### src/rtl/alu_arbiter_pkg.sv
// Shared types and constants for the two-requester ALU arbiter.
package alu_arbiter_pkg;

  localparam int unsigned DefaultDataW = 16;

  // ALU_FUN[3:2] selects the execution unit inside the shared ALU.
  localparam logic [1:0] AluGrpArith = 2'b00;
  localparam logic [1:0] AluGrpLogic = 2'b01;
  localparam logic [1:0] AluGrpCmp   = 2'b10;
  localparam logic [1:0] AluGrpShift = 2'b11;

  typedef enum logic [1:0] {
    StIdle,
    StIssue,
    StWait,
    StResp
  } state_e;

endpackage

### src/rtl/rr_arb2.sv
// Two-way round-robin grant; the pointer moves to the loser whenever a grant is taken.
module rr_arb2 (
  input  logic       clk_i,
  input  logic       rst_i,
  input  logic [1:0] req_i,
  input  logic       take_i,
  output logic       gnt_vld_o,
  output logic       gnt_idx_o
);

  logic ptr_q, ptr_d;

  always_comb begin
    gnt_vld_o = |req_i;
    gnt_idx_o = req_i[ptr_q] ? ptr_q : ~ptr_q;
    ptr_d     = ptr_q;
    if (take_i && gnt_vld_o) begin
      ptr_d = ~gnt_idx_o;
    end
  end

  always_ff @(posedge clk_i or posedge rst_i) begin
    if (rst_i) begin
      ptr_q <= 1'b0;
    end else begin
      ptr_q <= ptr_d;
    end
  end

endmodule

### src/rtl/alu_arbiter.sv
// Arbitrates two requesters onto one shared ALU, one operation outstanding at a time,
// with a bounded wait for the ALU result.
module alu_arbiter
  import alu_arbiter_pkg::*;
#(
  parameter int unsigned DATA_W  = DefaultDataW,
  parameter int unsigned TIMEOUT = 15
) (
  input  logic                CLK,
  input  logic                RST,
  input  logic [1:0]          REQ_VALID,
  output logic [1:0]          REQ_READY,
  input  logic [2*DATA_W-1:0] REQ_A,
  input  logic [2*DATA_W-1:0] REQ_B,
  input  logic [7:0]          REQ_FUN,
  output logic [1:0]          RSP_VALID,
  input  logic [1:0]          RSP_READY,
  output logic [DATA_W-1:0]   RSP_DATA,
  output logic                RSP_ERR,
  output logic [DATA_W-1:0]   ALU_A,
  output logic [DATA_W-1:0]   ALU_B,
  output logic [3:0]          ALU_FUN,
  output logic                ALU_EN,
  input  logic [DATA_W-1:0]   ALU_OUT,
  input  logic                ALU_OUT_VALID
);

  localparam logic [7:0] TimeoutC = 8'(TIMEOUT);

  state_e              state_q, state_d;
  logic                gnt_q, gnt_d;
  logic [7:0]          cnt_q, cnt_d;
  logic [1:0]          req_ready_q, req_ready_d;
  logic [1:0]          rsp_valid_q, rsp_valid_d;
  logic [DATA_W-1:0]   rsp_data_q, rsp_data_d;
  logic                rsp_err_q, rsp_err_d;
  logic                alu_en_q, alu_en_d;
  logic [DATA_W-1:0]   alu_a_q, alu_a_d;
  logic [DATA_W-1:0]   alu_b_q, alu_b_d;
  logic [3:0]          alu_fun_q, alu_fun_d;

  logic arb_take;
  logic arb_vld;
  logic arb_idx;

  rr_arb2 u_rr_arb2 (
    .clk_i     (CLK),
    .rst_i     (RST),
    .req_i     (REQ_VALID),
    .take_i    (arb_take),
    .gnt_vld_o (arb_vld),
    .gnt_idx_o (arb_idx)
  );

  always_comb begin
    state_d     = state_q;
    gnt_d       = gnt_q;
    cnt_d       = cnt_q;
    req_ready_d = 2'b00;
    rsp_valid_d = rsp_valid_q;
    rsp_data_d  = rsp_data_q;
    rsp_err_d   = rsp_err_q;
    alu_en_d    = 1'b0;
    alu_a_d     = alu_a_q;
    alu_b_d     = alu_b_q;
    alu_fun_d   = alu_fun_q;
    arb_take    = 1'b0;

    unique case (state_q)
      StIdle: begin
        if (arb_vld) begin
          arb_take    = 1'b1;
          gnt_d       = arb_idx;
          req_ready_d = arb_idx ? 2'b10 : 2'b01;
          alu_a_d     = arb_idx ? REQ_A[DATA_W +: DATA_W] : REQ_A[0 +: DATA_W];
          alu_b_d     = arb_idx ? REQ_B[DATA_W +: DATA_W] : REQ_B[0 +: DATA_W];
          alu_fun_d   = arb_idx ? REQ_FUN[7:4] : REQ_FUN[3:0];
          state_d     = StIssue;
        end
      end
      StIssue: begin
        alu_en_d = 1'b1;
        cnt_d    = 8'd0;
        state_d  = StWait;
      end
      StWait: begin
        // A result arriving on the timeout cycle still wins over the error.
        if (ALU_OUT_VALID) begin
          rsp_data_d  = ALU_OUT;
          rsp_err_d   = 1'b0;
          rsp_valid_d = gnt_q ? 2'b10 : 2'b01;
          state_d     = StResp;
        end else if (cnt_q + 8'd1 == TimeoutC) begin
          rsp_data_d  = '0;
          rsp_err_d   = 1'b1;
          rsp_valid_d = gnt_q ? 2'b10 : 2'b01;
          state_d     = StResp;
        end else begin
          cnt_d = cnt_q + 8'd1;
        end
      end
      StResp: begin
        if (RSP_READY[gnt_q]) begin
          rsp_valid_d = 2'b00;
          state_d     = StIdle;
        end
      end
      default: state_d = StIdle;
    endcase
  end

  always_ff @(posedge CLK or posedge RST) begin
    if (RST) begin
      state_q     <= StIdle;
      gnt_q       <= 1'b0;
      cnt_q       <= 8'd0;
      req_ready_q <= 2'b00;
      rsp_valid_q <= 2'b00;
      rsp_data_q  <= '0;
      rsp_err_q   <= 1'b0;
      alu_en_q    <= 1'b0;
      alu_a_q     <= '0;
      alu_b_q     <= '0;
      alu_fun_q   <= 4'd0;
    end else begin
      state_q     <= state_d;
      gnt_q       <= gnt_d;
      cnt_q       <= cnt_d;
      req_ready_q <= req_ready_d;
      rsp_valid_q <= rsp_valid_d;
      rsp_data_q  <= rsp_data_d;
      rsp_err_q   <= rsp_err_d;
      alu_en_q    <= alu_en_d;
      alu_a_q     <= alu_a_d;
      alu_b_q     <= alu_b_d;
      alu_fun_q   <= alu_fun_d;
    end
  end

  assign REQ_READY = req_ready_q;
  assign RSP_VALID = rsp_valid_q;
  assign RSP_DATA  = rsp_data_q;
  assign RSP_ERR   = rsp_err_q;
  assign ALU_EN    = alu_en_q;
  assign ALU_A     = alu_a_q;
  assign ALU_B     = alu_b_q;
  assign ALU_FUN   = alu_fun_q;

endmodule
### config.mk
export PLATFORM = asap7
export DESIGN_NAME = alu_arbiter
export DESIGN_NICKNAME = d
export VERILOG_FILES = /design/src/rtl/alu_arbiter_pkg.sv /design/src/rtl/rr_arb2.sv /design/src/rtl/alu_arbiter.sv
export SDC_FILE = /design/constraint.sdc
export NUM_CORES = 1
export LEC_CHECK = 0
export ABC_CLOCK_PERIOD_IN_PS = 310
export BUFFER_PORTS_ARGS = -buffer_cell BUFx4_ASAP7_75t_R
export CORE_UTILIZATION = 46
export CORNER = TC
export CTS_CLUSTER_SIZE = 14
export DETAILED_ROUTE_END_ITERATION = 7
export MAX_ROUTING_LAYER = M5
export PLACE_DENSITY = 0.78
export SETUP_SLACK_MARGIN = 10.0
export SYNTH_ARGS = -nofsm -noshare
export SYNTH_HDL_FRONTEND = slang
export SYNTH_SLANG_ARGS = --single-unit
### constraint.sdc
# times in ps, capacitances in fF
create_clock -name CLK -period 310 [get_ports CLK]
set_clock_uncertainty 15 [all_clocks]
set_input_delay 0 -clock CLK [delete_from_list [all_inputs] [get_ports CLK]]
set_output_delay 0 -clock CLK [all_outputs]
set_load 2 [all_outputs]
==> out/metrics.cfg, run 1 <==
[status]
status=finished clean

[synth]
synth_area_leaders=DFFASRHQNx1 (50%), OA21x2 (7.6%), AO21x1 (7.5%), NAND2x1 (7.0%), AND3x1 (6.0%)
synth.top_cell.area_share_pct=49.5
synth_cells=396
yosysMostFrequentCell=INVx1
synthAdderAreaFrac_pct=0
synthArstFlopShare_pct=100
synth_simple_gate_area_share_pct=17.9
yosysTopAreaCell=DFFASRHQNx1
avgSynthCellArea_um2=0.135
seq_area_frac_synth_pct=49.5
synth_cell_types=28
synth-compound-area-share_pct=23.0
synth_area_um2=53.6
synth_comb_area_leader=compound AO/OA/AOI/OAI gates
synth_xor_xnor_area_share_pct=0.299
synth_ff_type=DFFASRHQNx1
ys_ff_latch=70
synth_common_cells=INVx1 (73), DFFASRHQNx1 (70), AO21x1 (46)
ys_warn_count=1

[placement]
placed_area_um2=74.2
hpwl_um=959
numPortBuffers=152
dp_cells=688
place.gp.congestion=0.613

[sta]
fin_crit_ps=300
hold_ws_ps=1.11
rsz0062_at_grt=yes
finalSetupViolCount=0
relSlewSlack_pct=60.4
finalHoldViolCount=0
slew_viol_final=0
max_freq_ghz=3.34
tightest_slew_ps=127
post-route-period-util_pct=96.7

[grt]
grt_usage_pct=14.0
grt_pass1_vias=4908
grt_max_degree=76
grt_pass1_wl_um=2300
overflow=0

[layout]
n_antenna_cell=0
layout.nets=923
final_cells=909
drive_above_1_share_pct=54.5
syn_to_final_growth_pct=70.4
final_area_um2=91.3

[route]
wl_m2_um=518
dr_wl_m3_um=827
drt_iter0_drc=128
m4_length_um=218
drtPass1Iterations=4
routed_via_density=6.13
vias=5576
drc_errors=0
wl_um=1640
wl_per_cell_um=1.80
ant_nets=0

[power]
total_leakage_power_nw=71.1
switching_power_w=0.000617
power_frac_comb_pct=59.9
p_per_area_nw_per_um2=19000
clockPowerShare_pct=10.9
swShare_pct=35.5
seq_power_share_pct=29.2
worst_ir_drop_vdd_mv=7.90
p_int_w=0.00112

[worst_hold_path]
min_path_type=input pin to register
min_path_cells=5

[floorplanning]
start_util_pct=47.4
die-height_um=12.8
core-area_um2=113
dieArea_um2=164
rows=39
io_pins=153
die_x_um=12.8

[setup_path]
path_max_fanout=4
end_kind=register
start_kind=register
worstSetupPathType=register to register
worst_ep_required_time_ps=340
arrival_ps=329
reg2reg_depth=6

[run]
max_cap_violations=0

[clock_network]
clk_pin_slew_ps=22
cts_buffers=9
root_buffer=BUFx4
clkSinkCount=70
clock_path_buffers=2
htreeDepth=3
cts_tree=built
clock_latency_ps=62

-- power by group through the flow --
stage | sequential [W] | clock (W) | combinational [W]
after floorplan | 0.000508 | 0 | 0.000570
after global placement | 0.000508 | 0 | 0.000831
after detailed placement | 0.000510 | 0 | 0.000839
after CTS | 0.000504 | 0.000190 | 0.000963
after global routing | 0.000514 | 0.000200 | 0.00109
final | 0.000508 | 0.000190 | 0.00104
-- sequential cells by signal, summed over array words and instances (netlist names) --
| register | count |
|---|---|
| ALU_A | 16 |
| ALU_B | 16 |
| ALU_EN | 1 |
| ALU_FUN | 4 |
| REQ_READY | 2 |
| RSP_DATA | 16 |
| RSP_ERR | 1 |
| RSP_VALID | 2 |
| cnt_q | 8 |
| gnt_q | 1 |
| state_q | 2 |
| u_rr_arb2.ptr_q | 1 |
-- critical path: stages, from the launching register on --
cell and delay, ps:
DFFASRHQNx1 71, OR5x1 54, OR4x1 43, AOI21x1 27, BUFx3 29, OA211x2 26
AO21x1 16
-- cell families (layout without fill, tap and decap cells) --
logic type,count (synthesis),after routing
simple gates,107,107
buf+inv,96,461
xor+xnor,1,1
other cells,1,70
flops,70,70
compound gates,121,122
-- layer usage --
layer  GRT usage, %  share of wire, %
M2             22.6                32
M3             20.9                51
M7                -                 0
M6                -                 0
M5             4.06               4.3
M4             5.37                13
-- worst paths after layout --
path,startpoint,endpoint,slack [ps]
hold / removal,REQ_VALID[0],REQ_READY[1]$_DFF_PP0_,1
setup / recovery,cnt_q[3]$_DFFE_PP0P_,RSP_VALID[0]$_DFFE_PP0P_,10
setup reg to reg,cnt_q[3]$_DFFE_PP0P_,RSP_VALID[0]$_DFFE_PP0P_,10
max in group asynchronous,RST,cnt_q[5]$_DFFE_PP0P_,214
min in group asynchronous,RST,ALU_B[10]$_DFFE_PP0P_,10
hold reg to reg,RSP_DATA[1]$_DFFE_PP0P_,RSP_DATA[1]$_DFFE_PP0P_,53
-- per-stage QoR --
step	setup WS, ps	util [%]	setup TNS [ps]	total power (W)
2_1_floorplan	-5.13	-	-52.5	0.00108
3_3_place_gp	17.3	65.5	0	0.00134
3_5_place_dp	14.7	65.5	0	0.00135
4_1_cts	9.62	76.3	0	0.00166
5_1_grt	2.67	80.7	0	0.00180
6_report	10.2	80.7	0	0.00174
-- what timing repair did --
item / 4_1_cts / 5_1_grt
setup buffers: 0 / 1
endpoints found under the hold margin: 84 / 31
setup endpoints to repair: 5 / 29
gates resized for setup: 0 / 6
pin swaps: 1 / 3
hold buffers: 143 / 62
gates cloned: 0 / 1
-- final cells by class --
cell class / instances / area [um^2]
Sequential cell: 70 / 26.5
Inverter: 73 / 3.21
Timing Repair Buffer: 374 / 32.1
Fill cell: 460 / 21.9
Multi-Input combinational cell: 230 / 22.4
Clock buffer: 14 / 1.72
Tie cell: 70 / 3.06
Tap cell: 78 / 2.27
-- cells in the final DEF (no fill, tap or decap), drive strengths merged, types with 3 or more instances in the layout --
cell / synthesis / layout
AND2: 6 / 6
AND3: 37 / 37
AO21: 46 / 46
AO32: 16 / 16
AOI21: 4 / 4
BUF: 23 / 388
DFFASRHQN: 70 / 70
INV: 73 / 73
NAND2: 43 / 43
NOR2: 8 / 8
OA21: 40 / 40
OA211: 7 / 7
OAI21: 5 / 6
OR2: 3 / 3
OR3: 4 / 4
TIEHI: 1 / 70
Power figures use the tool's default switching activity.
==> run 2, diff against run 1 <==
--- a/config.mk
+++ b/config.mk
@@ -11,6 +11,7 @@
 export CORNER = TC
 export CTS_CLUSTER_SIZE = 14
 export DETAILED_ROUTE_END_ITERATION = 7
+export HOLD_SLACK_MARGIN = 12.0
 export MAX_ROUTING_LAYER = M5
 export PLACE_DENSITY = 0.78
 export SETUP_SLACK_MARGIN = 10.0
==> run 2 against run 1 <==
Die area unchanged. Maximum frequency fell by 0.54%. Via count rose by 1.5%. Critical path depth unchanged. Wire length up 3.2%. Highest routed layer unchanged.
==> out/metrics.cfg, run 2 (same netlist as run 1, synthesis figures left out) <==
[setup_path]
crit_chain=OR5x1 > OR4x1 > AOI21x1 > BUFx3 > OA211x2 > AO21x1
arrival_ps=331
critical_path.slowest_cell=DFFASRHQNx1
reg2reg_depth=6
start_kind=register
path_max_fanout=4
crit_buf_inv=1
r2r_slack_ps=9
worstSetupPathType=register to register
r2r-start=cnt_q[3]$_DFFE_PP0P_
crit_family=simple AND/OR/NAND/NOR gates
slowest_delay_ps=71
reg2reg_to=RSP_VALID[0]$_DFFE_PP0P_
end_kind=register
worst_ep_required_time_ps=340

[clock_network]
clock_latency_ps=62
clock_path_buffers=2
cts_buffers=9
root_buffer=BUFx4
clkSinkCount=70
htreeDepth=3
clk_pin_slew_ps=22
cts_tree=built

[sta]
finalSetupViolCount=0
rsz0062_at_grt=yes
fin_ws_ps=8.61
fin_crit_ps=301
tightest_slew_ps=130
relSlewSlack_pct=59.5
post-route-period-util_pct=97.2
slew_viol_final=0
max_freq_ghz=3.32
finalHoldViolCount=0

[layout]
layout.nets=945
drive_above_1_share_pct=55.6
fin_util_pct=82.1
n_antenna_cell=0
layout_common_cells=BUFx2 (228), BUFx4 (161), INVx1 (72)
syn_to_final_growth_pct=73.3
final_common_cell=BUFx2

[status]
status=finished clean

[route]
drc_errors=0
ant_nets=0
m4_length_um=218
top_layer=M5
routed_via_density=6.08
wl_m2_um=528
dr_wl_m3_um=878
vias=5662
drtPass1Iterations=4
wl_um=1690
wl_per_cell_um=1.81
drt_iter0_drc=103

[worst_hold_path]
min_path_type=input pin to register
min_to=state_q[0]$_DFFE_PP0P_
hp-start=REQ_VALID[1]
min_path_cells=6

[floorplanning]
die-height_um=12.8
rows=39
dieArea_um2=164
die_x_um=12.8
start_util_pct=47.4
core-area_um2=113
io_pins=153

[grt]
grt_usage_pct=13.9
overflow=0
grt_pass1_vias=4892
grt_pass1_wl_um=2290
grt_max_degree=76

[placement]
place_ws_ps=14.7
hpwl_um=959
place.gp.congestion=0.613
numPortBuffers=152

[power]
p_per_area_nw_per_um2=18800
finalPower_w=0.00175
total_leakage_power_nw=72.6
worst_ir_drop_vdd_mv=8.96

[run]
max_cap_violations=0

[run 2: report_power, final]
group	internal [W]	switching, W	total, W
Combinational	0.000597	0.000455	0.00105
Clock	0.000101	0.0000892	0.000190
Sequential	0.000432	0.0000756	0.000507
Total	0.00113	0.000619	0.00175
[run 2: repair_timing]
item,in CTS,in global routing
setup buffers,0,1
pin swaps,1,3
cloned,0,1
hold buffers,142,85
resized for setup,0,5
setup endpoints to repair,5,28
endpoints found under the hold margin,90,32
[run 2: through the flow]
| stage | hold slack, ps | cell area [um^2] | TNS (ps) | instances |
|---|---|---|---|---|
| CTS | -28.9 | 86.2 | 0 | 844 |
| global placement | 19.5 | 74.2 | 0 | 688 |
| finish | 12.3 | 92.8 | 0 | 931 |
| global route | 12.4 | 92.8 | 0 | 931 |
| floorplan | -4.91 | 56.6 | -52.5 | 465 |
| detailed placement | 19.8 | 74.2 | 0 | 688 |
[run 2: layout make-up]
type                       instances  area [um^2]
timing repair buffer             396         33.8
sequential                        70         26.5
multi-input combinational        230         22.3
fill                             452         20.3
inverter                          73         3.21
tie                               70         3.06
tap                               78         2.27
clock buffer                      14         1.72
[run 2: worst register-to-register path, stage by stage, from the launching register on]
cell and delay, ps:
DFFASRHQNx1 71, OR5x1 54, OR4x1 44, AOI21x1 29, BUFx3 29, OA211x2 27, AO21x1 16
[run 2: worst max-delay path by stage]
stage | startpoint | end | slack [ps] | cells past startpoint
final | cnt_q[3]$_DFFE_PP0P_ | RSP_VALID[0]$_DFFE_PP0P_ | 9 | 6
after global routing | cnt_q[3]$_DFFE_PP0P_ | RSP_VALID[1]$_DFFE_PP0P_ | 2 | 6
after CTS | cnt_q[2]$_DFFE_PP0P_ | RSP_DATA[15]$_DFFE_PP0P_ | 10 | 5
after detailed placement | cnt_q[2]$_DFFE_PP0P_ | RSP_DATA[15]$_DFFE_PP0P_ | 15 | 5
after global placement | cnt_q[4]$_DFFE_PP0P_ | RSP_DATA[2]$_DFFE_PP0P_ | 17 | 5
after floorplan | cnt_q[0]$_DFFE_PP0P_ | RSP_DATA[0]$_DFFE_PP0P_ | -5 | 6
[run 2: per-layer routing]
| metal | vias up | GRT usage (%) |
|---|---|---|
| M5 | 0 | 3.91 |
| M2 | 2995 | 22.2 |
| M4 | 73 | 5.56 |
| M7 | - | - |
| M6 | 0 | - |
| M3 | 441 | 21.1 |
| M1 | 2153 | - |
==> run 3, diff against run 2 <==
--- a/config.mk
+++ b/config.mk
@@ -7,13 +7,15 @@
 export LEC_CHECK = 0
 export ABC_CLOCK_PERIOD_IN_PS = 310
 export BUFFER_PORTS_ARGS = -buffer_cell BUFx4_ASAP7_75t_R
-export CORE_UTILIZATION = 46
+export CELL_PAD_IN_SITES_DETAIL_PLACEMENT = 2
+export CELL_PAD_IN_SITES_GLOBAL_PLACEMENT = 2
+export CORE_UTILIZATION = 28
 export CORNER = TC
 export CTS_CLUSTER_SIZE = 14
 export DETAILED_ROUTE_END_ITERATION = 7
 export HOLD_SLACK_MARGIN = 12.0
 export MAX_ROUTING_LAYER = M5
-export PLACE_DENSITY = 0.78
+export PLACE_DENSITY_LB_ADDON = 0.1
 export SETUP_SLACK_MARGIN = 10.0
 export SYNTH_ARGS = -nofsm -noshare
 export SYNTH_HDL_FRONTEND = slang
==> run 3 against run 2 <==
Register-to-register slack got worse by 6 ps. Worst hold slack improved by 1.3 ps. First-iteration DRC count up 5.8%. Clock power decreased by 13%. Utilization down 32 points.
==> out/metrics.cfg, run 3 (same netlist as run 1, synthesis figures left out) <==
[grt]
grt_max_degree=41
grt_pass1_vias=5407
grt_usage_pct=11.3
grt_pass1_wl_um=2770
overflow=0

[clock_network]
cts_buffers=9
clock_latency_ps=62
htreeDepth=3
clk_pin_slew_ps=23
root_buffer=BUFx4
clkSinkCount=70
cts_tree=built
clock_path_buffers=2

[setup_path]
path_max_fanout=16
end_kind=register
start_kind=register
worstSetupPathType=register to register
arrival_ps=337
worst_ep_required_time_ps=339

[sta]
tightest_slew_ps=155
fin_crit_ps=308
slew_viol_final=0
rsz0062_at_grt=yes
relSlewSlack_pct=51.5
max_freq_ghz=3.25
finalHoldViolCount=0
hold_ws_ps=13.6
finalSetupViolCount=0
post-route-period-util_pct=99.3

[floorplanning]
start_util_pct=28.8
die-height_um=15.8
io_pins=153
rows=50
dieArea_um2=251
core-area_um2=186
die_x_um=15.8

[placement]
place.gp.congestion=0.563
numPortBuffers=152
dp_cells=711
hpwl_um=1100

[route]
wl_per_cell_um=2.25
drt_iter0_drc=109
vias=5657
drtPass1Iterations=4
ant_nets=0
routed_via_density=5.89
drc_errors=0
wl_um=2160

[layout]
seq_area_um2=26.5
layout_common_cells=BUFx2 (236), BUFx4 (161), INVx1 (72)
n_antenna_cell=0
drive_above_1_share_pct=55.9
syn_to_final_growth_pct=74.8
fin_util_pct=50.4
multiInputGateArea_um2=22.1
layout.nets=952
fillers=1385
final_cells=960
final_common_cell=BUFx2

[status]
status=finished clean

[run]
max_cap_violations=0

[worst_hold_path]
min_path_type=input pin to register

[power]
total_leakage_power_nw=73.0
p_per_area_nw_per_um2=17800
worst_ir_drop_vdd_mv=3.33

-- run 3: layer usage --
| metal | track usage, % | up-vias | wire (um) |
|---|---|---|---|
| M7 | - | - | 0 |
| M6 | - | 0 | 0 |
| M5 | 3.24 | 0 | 84 |
| M4 | 3.96 | 88 | 179 |
| M3 | 17.7 | 304 | 1130 |
| M2 | 17.7 | 3100 | 761 |
| M1 | - | 2165 | - |
-- run 3: repair_timing --
action | CTS | global route
hold buffers | 148 | 85
endpoints found under the setup margin | 20 | 27
hold endpoints to repair | 95 | 57
pin swaps | 2 | 4
setup buffers | 1 | 1
gates resized for setup | 1 | 3
-- run 3: worst max-delay path, stage by stage, from the launching register on --
cell,delay (ps)
DFFASRHQNx1,68
OR5x1,65
BUFx3,27
OAI21x1,16
AOI21x1,18
OAI21x1,19
BUFx6f,28
AO32x1,31
-- run 3: area by class of cell --
cell class                      instances  area share (%)
Tie cell                               70            3.27
Timing Repair Buffer                  404            36.7
Inverter                               73            3.42
Clock buffer                           13            1.40
Sequential cell                        70            28.3
Clock inverter                          1          0.0934
Multi-Input combinational cell        229            23.6
Tap cell                              100            3.11
-- run 3: final timing paths --
kind,startpoint,endpoint,slack [ps],depth (start not counted)
min in group asynchronous,RST,ALU_B[4]$_DFFE_PP0P_,33,7
hold reg to reg,ALU_B[5]$_DFFE_PP0P_,ALU_B[5]$_DFFE_PP0P_,55,2
max in group asynchronous,RST,ALU_A[0]$_DFFE_PP0P_,183,7
hold / removal,REQ_VALID[1],REQ_READY[0]$_DFF_PP0_,14,6
setup reg to reg,cnt_q[2]$_DFFE_PP0P_,RSP_DATA[7]$_DFFE_PP0P_,2,7
setup / recovery,cnt_q[2]$_DFFE_PP0P_,RSP_DATA[7]$_DFFE_PP0P_,2,7
-- run 3: per-stage QoR --
stage | power, W | setup slack (ps) | cell area, um^2 | setup TNS (ps)
global route | 0.00174 | -5.18 | 93.7 | -29.2
CTS | 0.00162 | 9.66 | 87.3 | 0
global placement | 0.00136 | 4.61 | 75.0 | 0
finish | 0.00167 | 2.11 | 93.7 | 0
floorplan | 0.00108 | -5.13 | 56.6 | -52.5
detailed placement | 0.00137 | -0.790 | 75.0 | -3.35
-- run 3: report_power, final --
part | internal, W | switching [W]
logic | 0.000541 | 0.000451
clock network | 0.0000739 | 0.0000913
registers | 0.000431 | 0.0000769
